===== config.mk =====
export PLATFORM = ihp-sg13g2
export DESIGN_NAME = bcd_countdown_timer
export DESIGN_NICKNAME = d
export VERILOG_FILES = /design/src/rtl/bcd_countdown_timer.sv
export SDC_FILE = /design/constraint.sdc
export NUM_CORES = 1
export LEC_CHECK = 0
export ABC_AREA = 1
export BUFFER_PORTS_ARGS = -buffer_cell sg13g2_buf_2
export CORE_ASPECT_RATIO = 1.25
export CORE_MARGIN = 24
export CORE_UTILIZATION = 32
export CTS_CLUSTER_SIZE = 7
export DETAILED_ROUTE_END_ITERATION = 10
export GPL_ROUTABILITY_DRIVEN = 0
export SLEW_MARGIN = 20
export SYNTH_ARGS = -nofsm -noshare
export SYNTH_HDL_FRONTEND = slang
export SYNTH_SLANG_ARGS = --single-unit

===== constraint.sdc =====
create_clock -name clk -period 2.6 [get_ports clk]
set_input_delay 0.65 -clock clk [delete_from_list [all_inputs] [get_ports clk]]
set_output_delay 0.65 -clock clk [all_outputs]
set_load 0.02 [all_outputs]

===== src/rtl/bcd_countdown_timer.sv =====
// Three-digit BCD countdown timer (000-999) for one service mode. A valid preset loads and
// starts the count, which decrements once per TICK_DIV cycles and pulses done at 000.
module bcd_countdown_timer #(
  parameter int unsigned TICK_DIV = 50_000_000,
  parameter int unsigned PW       = 26
) (
  input  logic        clk,
  input  logic        rst_n,
  input  logic        start,
  input  logic        hold,
  input  logic        abort,
  input  logic [11:0] load_val,
  output logic [11:0] bcd,
  output logic        active,
  output logic        done,
  output logic        err
);

  typedef enum logic [1:0] {StIdle, StRun, StHold, StDone} state_e;

  localparam logic [PW-1:0] PrescLast = PW'(TICK_DIV - 1);

  state_e        state_q;
  logic [PW-1:0] presc_q;
  logic [11:0]   bcd_q;
  logic          active_q;
  logic          done_q;
  logic          err_q;

  // Every nibble must be a decimal digit and a zero preset would never count.
  function automatic logic bcd_ok(input logic [11:0] v);
    return (v[3:0] <= 4'd9) && (v[7:4] <= 4'd9) && (v[11:8] <= 4'd9) && (v != 12'h000);
  endfunction

  // Digit-wise decrement with borrow; callers never pass 000.
  function automatic logic [11:0] bcd_dec(input logic [11:0] v);
    logic [11:0] r;
    r = v;
    if (v[3:0] != 4'd0) begin
      r[3:0] = v[3:0] - 4'd1;
    end else begin
      r[3:0] = 4'd9;
      if (v[7:4] != 4'd0) begin
        r[7:4] = v[7:4] - 4'd1;
      end else begin
        r[7:4]  = 4'd9;
        r[11:8] = v[11:8] - 4'd1;
      end
    end
    return r;
  endfunction

  logic        load_valid;
  logic        tick;
  logic        last_count;
  logic [11:0] bcd_next;

  assign load_valid = bcd_ok(load_val);
  assign tick       = (presc_q == PrescLast);
  assign last_count = (bcd_q == 12'h001) || (bcd_q == 12'h000);
  assign bcd_next   = bcd_dec(bcd_q);

  always_ff @(posedge clk) begin
    if (!rst_n) begin
      state_q  <= StIdle;
      presc_q  <= '0;
      bcd_q    <= 12'h000;
      active_q <= 1'b0;
      done_q   <= 1'b0;
      err_q    <= 1'b0;
    end else begin
      done_q <= 1'b0;
      err_q  <= 1'b0;
      unique case (state_q)
        StIdle: begin
          if (abort) begin
            bcd_q   <= 12'h000;
            presc_q <= '0;
          end else if (start) begin
            if (load_valid) begin
              bcd_q    <= load_val;
              presc_q  <= '0;
              active_q <= 1'b1;
              state_q  <= StRun;
            end else begin
              err_q <= 1'b1;
            end
          end
        end
        // A HOLD cycle with hold released counts like a RUN cycle, so no prescale step is lost.
        StRun, StHold: begin
          if (abort) begin
            bcd_q    <= 12'h000;
            presc_q  <= '0;
            active_q <= 1'b0;
            state_q  <= StIdle;
          end else if (hold) begin
            state_q <= StHold;
          end else begin
            state_q <= StRun;
            if (tick) begin
              presc_q <= '0;
              if (last_count) begin
                bcd_q    <= 12'h000;
                active_q <= 1'b0;
                done_q   <= 1'b1;
                state_q  <= StDone;
              end else begin
                bcd_q <= bcd_next;
              end
            end else begin
              presc_q <= presc_q + PW'(1);
            end
          end
        end
        StDone: begin
          state_q <= StIdle;
        end
        default: begin
          state_q <= StIdle;
        end
      endcase
    end
  end

  assign bcd    = bcd_q;
  assign active = active_q;
  assign done   = done_q;
  assign err    = err_q;

endmodule


# Word-level counts from Yosys, hierarchy flattened
# Cells that the tools add are included.
# totals
register_bits	43
inputBits	17
output_inout_bits	15
word_cells	91
# classes
n_addsub	4
order_cmp	3
n_eq_ne	15
mux	37
bitwise	5
n_reduce_logical	19
# op_table
operator	n
$mux 26	6
$mux 12	7
$pmux 26 s2	1
$add 26x1->26 const B	1
$eq 26x26->1 const B	1
$pmux 12 s2	1
$ne 3x3->1 const B	5
$mux 2	7
$reduce_and 7->1	2
$eq 12x1->1 const B	1
$le 4x4->1 const B	3
$logic_not 12->1	1
$mux 4	3
$reduce_bool 12->1	1
$sub 4x1->4 const B	3
$mux 1	9
$mux 8	1
$ne 4x4->1 const B	2
$reduce_bool 4->1	2
$ne 2x2->1 const B	3
$pmux 2 s3	1
$reduce_and 6->1	1
$not 1->1	5
$reduce_and 5->1	1
other kinds (12)	15

# Logic depth before layout (Yosys ltp)
# Gate-level depths: netlist (run 1).
# depth
word_depth	8
ltp_mapped	14
ltp_nobuf	14

# Least setup slack after synthesis (run 1)
# OpenSTA, ideal clock, no wires.
# synth_timing
kind	input -> register
start	input port load_val[10]
end	register bcd_q[9] (netlist: bcd[9])
setup_time_ns	0.122
arrival_time_ns	1.638
required_ns	2.478
slack_ns	0.840
stages	13
n_path_buf	0
path_cell_list	nor2_1 > nor2_1 > nor3_1 > nand3_1 > nand2_1 > nand2_1 > inv_2 > nand2_2 > nor2b_2 > nand2b_2 > nor2_1 > a21oi_1 > nor2_1
# synth_between
elab_chain_cells	5
word_cells_on_any_way	6
classes_between	1 x order compare; 1 x eq/ne; 4 x reduce/logical
# synth_rtl
item	line_no	rtl
start: declaration	12	input logic [11:0] load_val,
$le 4x4->1	32	return (v[3:0] <= 4'd9) && (v[7:4] <= 4'd9) && (v[11:8] <= 4'd9) && (v != 12'h000);
$logic_and 1x1->1	32	
$logic_and 1x1->1 *	32	
$ne 3x3->1 (no line) *	--	
$reduce_and 7->1 (no line) *	--	
end signal: assignment	81	bcd_q <= load_val;
end signal: assignment	109	bcd_q <= bcd_next;
end: declaration	25	logic [11:0] bcd_q;
# Every way passes the cells marked *; elsewhere a longest branch is shown, timed or not.
# A chain may end at the register's enable or synchronous reset.

# Worst setup path after layout (run 1)
# layout_timing
start	input port load_val[2]
end	register presc_q[22]
# layout_between
elab_chain_cells	6
word_cells_on_any_way	7
classes_between	1 x order compare; 1 x eq/ne; 5 x reduce/logical
# layout_rtl
item	line_no	rtl
$le 4x4->1	32	
$logic_and 1x1->1 (2 in series)	32	
$logic_and 1x1->1 *	32	
$ne 3x3->1 (no line) *	--	
$reduce_and 4->1 (no line) *	--	
end signal: assignment	112	presc_q <= presc_q + PW'(1);
end: declaration	24	logic [PW-1:0] presc_q;
# Marked as above.

==> impl_metrics.env, run 1 <==
export IMPL_status="completed"
export IMPL_vias=2218
export IMPL_rsz0062_at_grt="false"
export IMPL_powerDensity_nw_per_um2=266.8
export IMPL_critPathMaxFanout=8
export IMPL_worst_r2r_path_depth=9
export IMPL_synth_top_cells_by_area="dfrbpq_1 47%, nor2_1 9.2%, nor3_1 6.1%, nand2_1 5.7%, inv_1 5.3%"
export IMPL_power_uw=1389
export IMPL_min_path_cells=2
export IMPL_yosys_area_share_xor_xnor_pct=3.595
export IMPL_syn_inst=321
export IMPL_clock_root_buffer="buf_4"
export IMPL_grt_max_degree=9
export IMPL_wl_per_cell_um=20.19
export IMPL_rrSetupSlack_ps=870
export IMPL_synth_compound_area_share_pct=9.468
export IMPL_metal2_length_um=4543
export IMPL_cts_made_buffers=9
export IMPL_slew_violations=0
export IMPL_postRouteAntennaNets=0
export IMPL_dr_wl_metal4_um=287
export IMPL_cp_data_arrival_time_ps=1920
export IMPL_post_cts_setup_buffers=0
export IMPL_syn2layout_area_growth_pct=17.20
export IMPL_skew_ps=8.707
export IMPL_port_buffers=31
export IMPL_dr_pass1_iters=4
export IMPL_grt_remaining_overflow=0
export IMPL_tns_ps=0
export IMPL_grt_pass1_vias=2196
export IMPL_grtUsageTotal_pct=4.339
export IMPL_antenna_found_initial=0
export IMPL_start_kind="input pin"
export IMPL_finalHoldViolCount=0
export IMPL_dieArea_sq_um=27560
export IMPL_taps=0
export IMPL_syn_area_sq_um=4442
export IMPL_synth_area_leader_cell="dfrbpq_1"
export IMPL_htree_num_levels=3
export IMPL_clock_sinks=43
export IMPL_p_leak_uw=0.5254
export IMPL_min_path_type="reg -> reg"
export IMPL_ys_types=28
export IMPL_die_w_um=153.4
export IMPL_cts_resized=0
export IMPL_synth_mux_area_share_pct=0
export IMPL_ys_ff_latch=43
export IMPL_synth_top_area_share_pct=47.43
export IMPL_cap_violations=0
export IMPL_rr_endpoint="presc_q[5]"
export IMPL_std_cell_rows=34
export IMPL_yosys_area_share_simple_pct=32.72
export IMPL_fmax_ghz=0.5444
export IMPL_dp_hpwl_um=6671
export IMPL_drc=0
export IMPL_insertion_delay_ps=230
export IMPL_finalCritPeriodShare_pct=70.65
export IMPL_drt_wl_total_um=8297
export IMPL_end_kind="register"
export IMPL_min_from="presc_q[16]"
export IMPL_hold_end="presc_q[16]"
export IMPL_cts_tree="done"
export IMPL_boundaryPins=32
export IMPL_tightest_slew_ps=330.1
export IMPL_synth_warnings=1
export IMPL_drive_gt1_share_pct=12.41
export IMPL_drtIter0Drc=142
export IMPL_avgSynthCellArea_sq_um=13.84
export IMPL_setup_viol=0
export IMPL_routed_via_density=5.397
export IMPL_ctsHoldBuffers=0
export IMPL_cp_data_required_time_ps=2690
export IMPL_r2r_start="state_q[0]"
export IMPL_period_needed_ps=1837
export IMPL_peakVddDrop_mv=1.643
export IMPL_timing_hold_ws_ps=298.5
export IMPL_synth_comb_area_leader="simple AND/OR/NAND/NOR gates"
export IMPL_crit_type="in -> reg"
export IMPL_synthFlopType="dfrbpq_1"
export IMPL_grt_pass1_wl_um=13330
export IMPL_synth_seq_area_share_pct=47.43
export IMPL_clk_pin_slew_ps=40
export IMPL_wl_metal3_um=3466
export IMPL_die_height_um=179.7
export IMPL_clock_path_buffers=2
export IMPL_relSlewSlack_pct=86.84
export IMPL_nNetsFinal=425
export IMPL_diodes=0
export IMPL_core_area_sq_um=13510
export IMPL_drv_fanout=0
export IMPL_start_util_pct=32.88
==> layout by cell type, fill, tap and decap left out, types with 11 or more instances in the layout <==
| cell type | n |
|---|---|
| dfrbpq_1 | 43 |
| o21ai_1 | 14 |
| nand2_1 | 35 |
| nor3_1 | 30 |
| nor2_1 | 56 |
| tiehi | 43 |
| nor2b_1 | 12 |
| a22oi_1 | 12 |
| xnor2_1 | 11 |
| inv_1 | 48 |
| buf_2 | 31 |
| a21oi_1 | 18 |
==> registers in the layout, summed over array words and instances (netlist names) <==
signal   cells
presc_q     26
active       1
done         1
err          1
state_q      2
bcd         12
==> layer usage <==
layer   share of wire (%)  track usage (%)  vias up
Metal1                  -                -     1213
Metal2                 55            11.97      963
Metal3                 42            6.128       42
Metal4                3.5          0.03386        0
Metal5                  0                0        -
==> logic make-up (layout without fill, tap and decap cells) <==
group | Yosys count | count (layout)
simple gates | 171 | 171
buf+inv | 51 | 99
compound gates | 44 | 44
flops | 43 | 43
xor+xnor | 11 | 11
other cells | 1 | 43
==> worst max path at each step <==
stage	endpoint	start	slack [ps]	cells past startpoint
floorplan	bcd[9]	load_val[10]	840	13
global placement	presc_q[22]	load_val[2]	580	14
detailed placement	presc_q[22]	load_val[2]	510	14
CTS	presc_q[22]	load_val[2]	760	14
global route	presc_q[22]	load_val[2]	570	14
finish	presc_q[22]	load_val[2]	760	14
==> Yosys cell counts, types with 5 or more instances <==
cell,instances
inv_1,43
a21oi_1,18
nand3_1,9
nor3_1,30
nor4_1,5
dfrbpq_1,43
xnor2_1,11
o21ai_1,14
nand2_1,35
a22oi_1,12
nor2b_1,12
nor2_1,56
==> final cells by class <==
cell class | instances | area [sq um]
clock buffer | 9 | 130.6
clock inverter | 5 | 27.22
fill | 907 | 8305
inverter | 46 | 255.8
multi-input combinational | 226 | 2034
sequential | 43 | 2107
tie | 43 | 312.1
timing repair buffer | 39 | 339.3
==> worst max-delay path, stage by stage <==
cell,delay [ps]
buf_2,60
nor2_1,100
nand2_1,70
nor2_1,70
nand2_1,70
nand3_1,50
nand2_1,80
nand2_1,100
inv_2,100
nand2_2,70
inv_2,40
nor2_2,160
inv_1,160
nor3_1,150
==> power breakdown <==
group	switching (uW)	internal, uW	total, uW
logic	100	61.9	162
clock network	153	133	287
registers	16.3	924	940
total	270	1120	1390
==> per-stage QoR <==
stage	cells	util [%]	setup slack, ps	instance area, sq um
final	411	38.53	763.1	5206
after global routing	411	38.53	571.9	5206
after CTS	411	38.53	755.3	5206
after detailed placement	397	37.36	507.5	5048
after global placement	397	37.36	577.3	5048
after floorplan	363	-	840.0	4746
Power figures use the tool's default switching activity.
==> run 2: changes to the inputs <==
Clock period 2.6 ns to 1.9 ns, I/O delays scaled along.
==> impl_metrics.env, run 2 (synthesis gave the netlist of run 1 again) <==
export IMPL_regMostFlops="presc_q"
export IMPL_htree_num_levels=3
export IMPL_skew_ps=10.90
export IMPL_layout_common_cells="56 x nor2_1, 48 x inv_1, 43 x dfrbpq_1, 43 x tiehi, 35 x nand2_1"
export IMPL_peakVddDrop_mv=4.002
export IMPL_hold_end="presc_q[14]"
export IMPL_clock_path_buffers=2
export IMPL_tns_ps=0
export IMPL_metal2_length_um=4662
export IMPL_slew_violations=0
export IMPL_rrSetupSlack_ps=340
export IMPL_relSlewSlack_pct=89.40
export IMPL_insertion_delay_ps=230
export IMPL_min_path_type="reg -> reg"
export IMPL_drive_gt1_share_pct=12.38
export IMPL_cp_data_arrival_time_ps=1730
export IMPL_setup_viol=0
export IMPL_boundaryPins=32
export IMPL_vias=2237
export IMPL_diodes=0
export IMPL_powerDensity_nw_per_um2=362.0
export IMPL_post_place_cells=406
export IMPL_start_util_pct=32.88
export IMPL_fmax_ghz=0.6204
export IMPL_syn2layout_area_growth_pct=18.83
export IMPL_clock_root_buffer="buf_4"
export IMPL_rsz0062_at_grt="false"
export IMPL_port_buffers=31
export IMPL_dr_pass1_iters=4
export IMPL_postRouteAntennaNets=0
export IMPL_grt_pass1_vias=2252
export IMPL_ctsHoldBuffers=0
export IMPL_drtIter0Drc=104
export IMPL_finalCritPeriodShare_pct=84.84
export IMPL_finalHoldViolCount=0
export IMPL_cp_data_required_time_ps=2010
export IMPL_start_kind="input pin"
export IMPL_largest_reg_flops=26
export IMPL_worst_r2r_path_depth=9
export IMPL_p_leak_uw=0.5215
export IMPL_std_cell_rows=34
export IMPL_rr_endpoint="presc_q[25]"
export IMPL_period_needed_ps=1612
export IMPL_final_common_cell="nor2_1"
export IMPL_routed_via_density=5.326
export IMPL_end_kind="register"
export IMPL_grt_remaining_overflow=0
export IMPL_die_height_um=179.7
export IMPL_cts_made_buffers=9
export IMPL_dr_wl_metal4_um=257
export IMPL_tightest_slew_ps=265.7
export IMPL_min_from="presc_q[14]"
export IMPL_dp_hpwl_um=6878
export IMPL_status="completed"
export IMPL_crit_type="in -> reg"
export IMPL_grtUsageTotal_pct=4.484
export IMPL_core_area_sq_um=13510
export IMPL_drt_wl_total_um=8369
export IMPL_cts_tree="done"
export IMPL_grt_max_degree=9
export IMPL_final_cells=420
export IMPL_drv_fanout=0
export IMPL_r2r_start="presc_q[13]"
export IMPL_critPathMaxFanout=8
export IMPL_drc=0
export IMPL_clk_pin_slew_ps=40
export IMPL_clock_sinks=43
export IMPL_post_cts_setup_buffers=0
export IMPL_cap_violations=0
export IMPL_antenna_found_initial=0
export IMPL_wl_metal3_um=3432
export IMPL_cts_resized=0
export IMPL_taps=0
export IMPL_grt_pass1_wl_um=13770
export IMPL_wl_per_cell_um=19.93
export IMPL_die_w_um=153.4
export IMPL_dieArea_sq_um=27560
export IMPL_min_path_cells=2
export IMPL_nNetsFinal=434
-- run 2: final cells by class --
type / instances / area [sq um]
multi-input combinational: 226 / 2034
clock buffer: 9 / 130.6
tie: 43 / 312.1
inverter: 46 / 255.8
clock inverter: 5 / 27.22
sequential: 43 / 2107
fill: 906 / 8232
timing repair buffer: 48 / 411.9
-- run 2: metrics by stage --
stage	power (uW)	util [%]	hold slack (ps)	instance area, sq um	setup slack, ps
after floorplan	1450	-	270.1	4746	315.0
after global placement	1528	37.90	281.2	5120	112.4
after detailed placement	1532	37.90	288.0	5120	43.11
after CTS	1931	39.07	301.3	5278	299.8
after global routing	2005	39.07	322.9	5278	159.1
final	1910	39.07	297.7	5278	288.1
-- run 2: worst max-delay path: stages --
cell,delay (ps)
buf_2,60
nor2_1,110
nor2_1,60
nor3_1,120
nand3_1,100
nand2_1,70
nand2_1,80
buf_1,160
nor3_1,230
nand2_1,120
o21ai_1,100
a21oi_1,40
-- run 2: routing by layer --
metal	track usage, %	vias to the layer above	part of all wire, %
Metal5	0	-	0.20
Metal3	6.293	44	41
Metal1	-	1243	-
Metal2	12.44	947	56
Metal4	0.01693	3	3.1
-- run 2: worst max-delay path by stage --
stage                  from           to  cells past startpoint  slack, ps
2_1_floorplan  load_val[10]       bcd[9]                     13        320
3_3_place_gp   load_val[10]  presc_q[25]                     12        110
3_5_place_dp    load_val[2]  presc_q[25]                     12         40
4_1_cts         load_val[2]  presc_q[25]                     12        300
5_1_grt        load_val[10]  presc_q[25]                     12        160
6_report        load_val[2]  presc_q[25]                     12        290
-- run 2: report_power, final --
part | internal (uW) | switching [uW] | total, uW
combinational | 88.7 | 141 | 230
sequential | 1260 | 21.6 | 1290
clock | 182 | 213 | 396
==> run 3: changes to the inputs <==
Settings changed: ABC_AREA 1 to 0.
Clock period 1.9 ns to 1.4 ns, I/O delays scaled along.
==> impl_metrics.env, run 3 <==
export IMPL_power_uw=2602
export IMPL_clk_pin_slew_ps=50
export IMPL_cts_tree="done"
export IMPL_drtIter0Drc=172
export IMPL_peakVddDrop_mv=7.797
export IMPL_ys_types=35
export IMPL_grt_remaining_overflow=0
export IMPL_place_area_sq_um=5688
export IMPL_cp_data_required_time_ps=1500
export IMPL_setup_viol=17
export IMPL_critPathMaxFanout=8
export IMPL_postRouteAntennaNets=0
export IMPL_port_buffers=31
export IMPL_final_cells=454
export IMPL_tightest_slew_ps=197.9
export IMPL_finalHoldViolCount=0
export IMPL_die_height_um=183.5
export IMPL_grt_max_degree=9
export IMPL_timing_hold_ws_ps=325.1
export IMPL_syn_inst=299
export IMPL_drc=0
export IMPL_syn2layout_area_growth_pct=31.52
export IMPL_synth_compound_area_share_pct=8.651
export IMPL_dieArea_sq_um=28690
export IMPL_synth_mux_area_share_pct=0.3863
export IMPL_dr_pass1_iters=4
export IMPL_final_cell_area_sq_um=6178
export IMPL_synth_warnings=1
export IMPL_grt_pass1_wl_um=14770
export IMPL_routed_via_density=5.659
export IMPL_path_cells="buf_2 > o21ai_1 > nand4_1 > a221oi_1 > buf_4 > buf_1 > buf_8 > nand4_1 > xor2_1 > nor2_1"
export IMPL_clock_path_buffers=2
export IMPL_synth_commonest_cells="43 x dfrbpq_1, 35 x nor2_1, 28 x nand2_1"
export IMPL_violations="negative setup slack"
export IMPL_drive_gt1_share_pct=16.96
export IMPL_cp_data_arrival_time_ps=1540
export IMPL_synth_top_cells_by_area="dfrbpq_1 45%, xor2_1 7.1%, nor2_1 5.4%, nand2_1 4.3%, o21ai_1 4.1%"
export IMPL_status="finished with violations"
export IMPL_fmax_ghz=0.6952
export IMPL_boundaryPins=32
export IMPL_layout_common_cells="66 x buf_1, 43 x dfrbpq_1, 43 x tiehi"
export IMPL_start_util_pct=32.88
export IMPL_regMostFlops="presc_q"
export IMPL_p_leak_uw=0.5286
export IMPL_ys_ff_latch=43
export IMPL_end_kind="register"
export IMPL_finalCritPeriodShare_pct=102.8
export IMPL_htree_num_levels=3
export IMPL_wl_per_cell_um=20.73
export IMPL_rrSetupSlack_ps=40
export IMPL_diodes=0
export IMPL_clock_root_buffer="buf_4"
export IMPL_synth_area_leader_cell="dfrbpq_1"
export IMPL_path_common_cell="nand4_1"
export IMPL_crit_family="buffers and inverters"
export IMPL_cap_violations=0
export IMPL_rsz0062_at_grt="true"
export IMPL_start_kind="input pin"
export IMPL_grtUsageTotal_pct=4.502
export IMPL_slew_violations=0
export IMPL_final_common_cell="buf_1"
export IMPL_period_needed_ps=1439
export IMPL_drv_fanout=0
export IMPL_grt_pass1_vias=2411
export IMPL_core_area_sq_um=14290
export IMPL_die_w_um=156.4
export IMPL_crit_buf_inv=4
export IMPL_cpPeakStageDelay_ps=190
export IMPL_vias=2569
export IMPL_setup_slack_ps=-38.53
export IMPL_synthFlopType="dfrbpq_1"
export IMPL_clock_sinks=43
export IMPL_crit_type="in -> reg"
export IMPL_synth_comb_area_leader="simple AND/OR/NAND/NOR gates"
export IMPL_skew_ps=6.855
export IMPL_cts_made_buffers=9
export IMPL_drt_wl_total_um=9413
export IMPL_insertion_delay_ps=230
export IMPL_powerDensity_nw_per_um2=421.2
export IMPL_fillers=901
export IMPL_post_place_cells=425
export IMPL_relSlewSlack_pct=92.11
export IMPL_synth_seq_area_share_pct=44.84
export IMPL_antenna_found_initial=0
export IMPL_yosys_area_share_simple_pct=32.21
export IMPL_nNetsFinal=468
export IMPL_avgSynthCellArea_sq_um=15.71
export IMPL_synth_top_area_share_pct=44.84
export IMPL_dp_hpwl_um=7319
export IMPL_slowest_stage="a221oi_1"
export IMPL_largest_reg_flops=26
export IMPL_std_cell_rows=35
export IMPL_min_path_type="in -> reg"
export IMPL_synth_most_common_cell="dfrbpq_1"
export IMPL_syn_area_sq_um=4697
export IMPL_yosys_area_share_xor_xnor_pct=8.652
export IMPL_taps=0
==> run 3: cell type report <==
| cell class | count | area [sq um] | share of cell area (%) |
|---|---|---|---|
| Clock buffer | 9 | 130.6 | 2.115 |
| Clock inverter | 5 | 27.22 | 0.4405 |
| Inverter | 6 | 34.47 | 0.5580 |
| Multi-Input combinational cell | 233 | 2420 | 39.18 |
| Sequential cell | 43 | 2107 | 34.10 |
| Tie cell | 43 | 312.1 | 5.051 |
| Timing Repair Buffer | 115 | 1147 | 18.56 |
==> run 3: where the power goes <==
part | internal, uW | switching (uW) | total, uW
combinational | 174 | 190 | 364
clock | 247 | 285 | 532
sequential | 1690 | 14.2 | 1710
total | 2110 | 489 | 2600
==> run 3: cells by family after synthesis <==
kind of cell | Yosys count
multiplexers | 1
AND/OR/NAND/NOR | 163
flip-flops | 43
other | 1
buffers and inverters | 22
AO/OA/AOI/OAI | 41
XOR/XNOR | 28
==> run 3: stage by stage <==
step                TNS, ps  utilization (%)  worst slack [ps]
finish               -356.3            43.24            -38.53
global route          -2870            43.24            -132.5
CTS                       0            41.17             1.475
detailed placement    -7453            39.81            -299.1
global placement      -6129            39.81            -225.7
floorplan             -2014                -            -124.3
==> run 3: metal layers <==
metal   up-vias  wire [um]  part of all wire (%)  GRT usage, %
Metal1     1351          -                     -             -
Metal2     1149       5333                    57         11.97
Metal3       64       3821                    41         6.530
Metal4        5        233                   2.5       0.09497
Metal5        -         24                  0.25             0
==> run 3: final timing paths <==
path | to | cells after the start | from
worst max-delay path | presc_q[4] | 10 | load_val[5]
worst min-delay path | err | 2 | rst_n
worst min register to register | presc_q[25] | 2 | presc_q[25]
worst max register to register | bcd[7] | 10 | bcd[10]
==> run 3: repair_timing <==
| item | in CTS | in global routing |
|---|---|---|
| resized for setup | 6 | 23 |
| setup endpoints to repair | 15 | 38 |
| setup buffers | 2 | 13 |
| hold buffers | 0 | 0 |
| cloned | 0 | 0 |
| pin swaps | 3 | 21 |
| hold endpoints to repair | 0 | 0 |
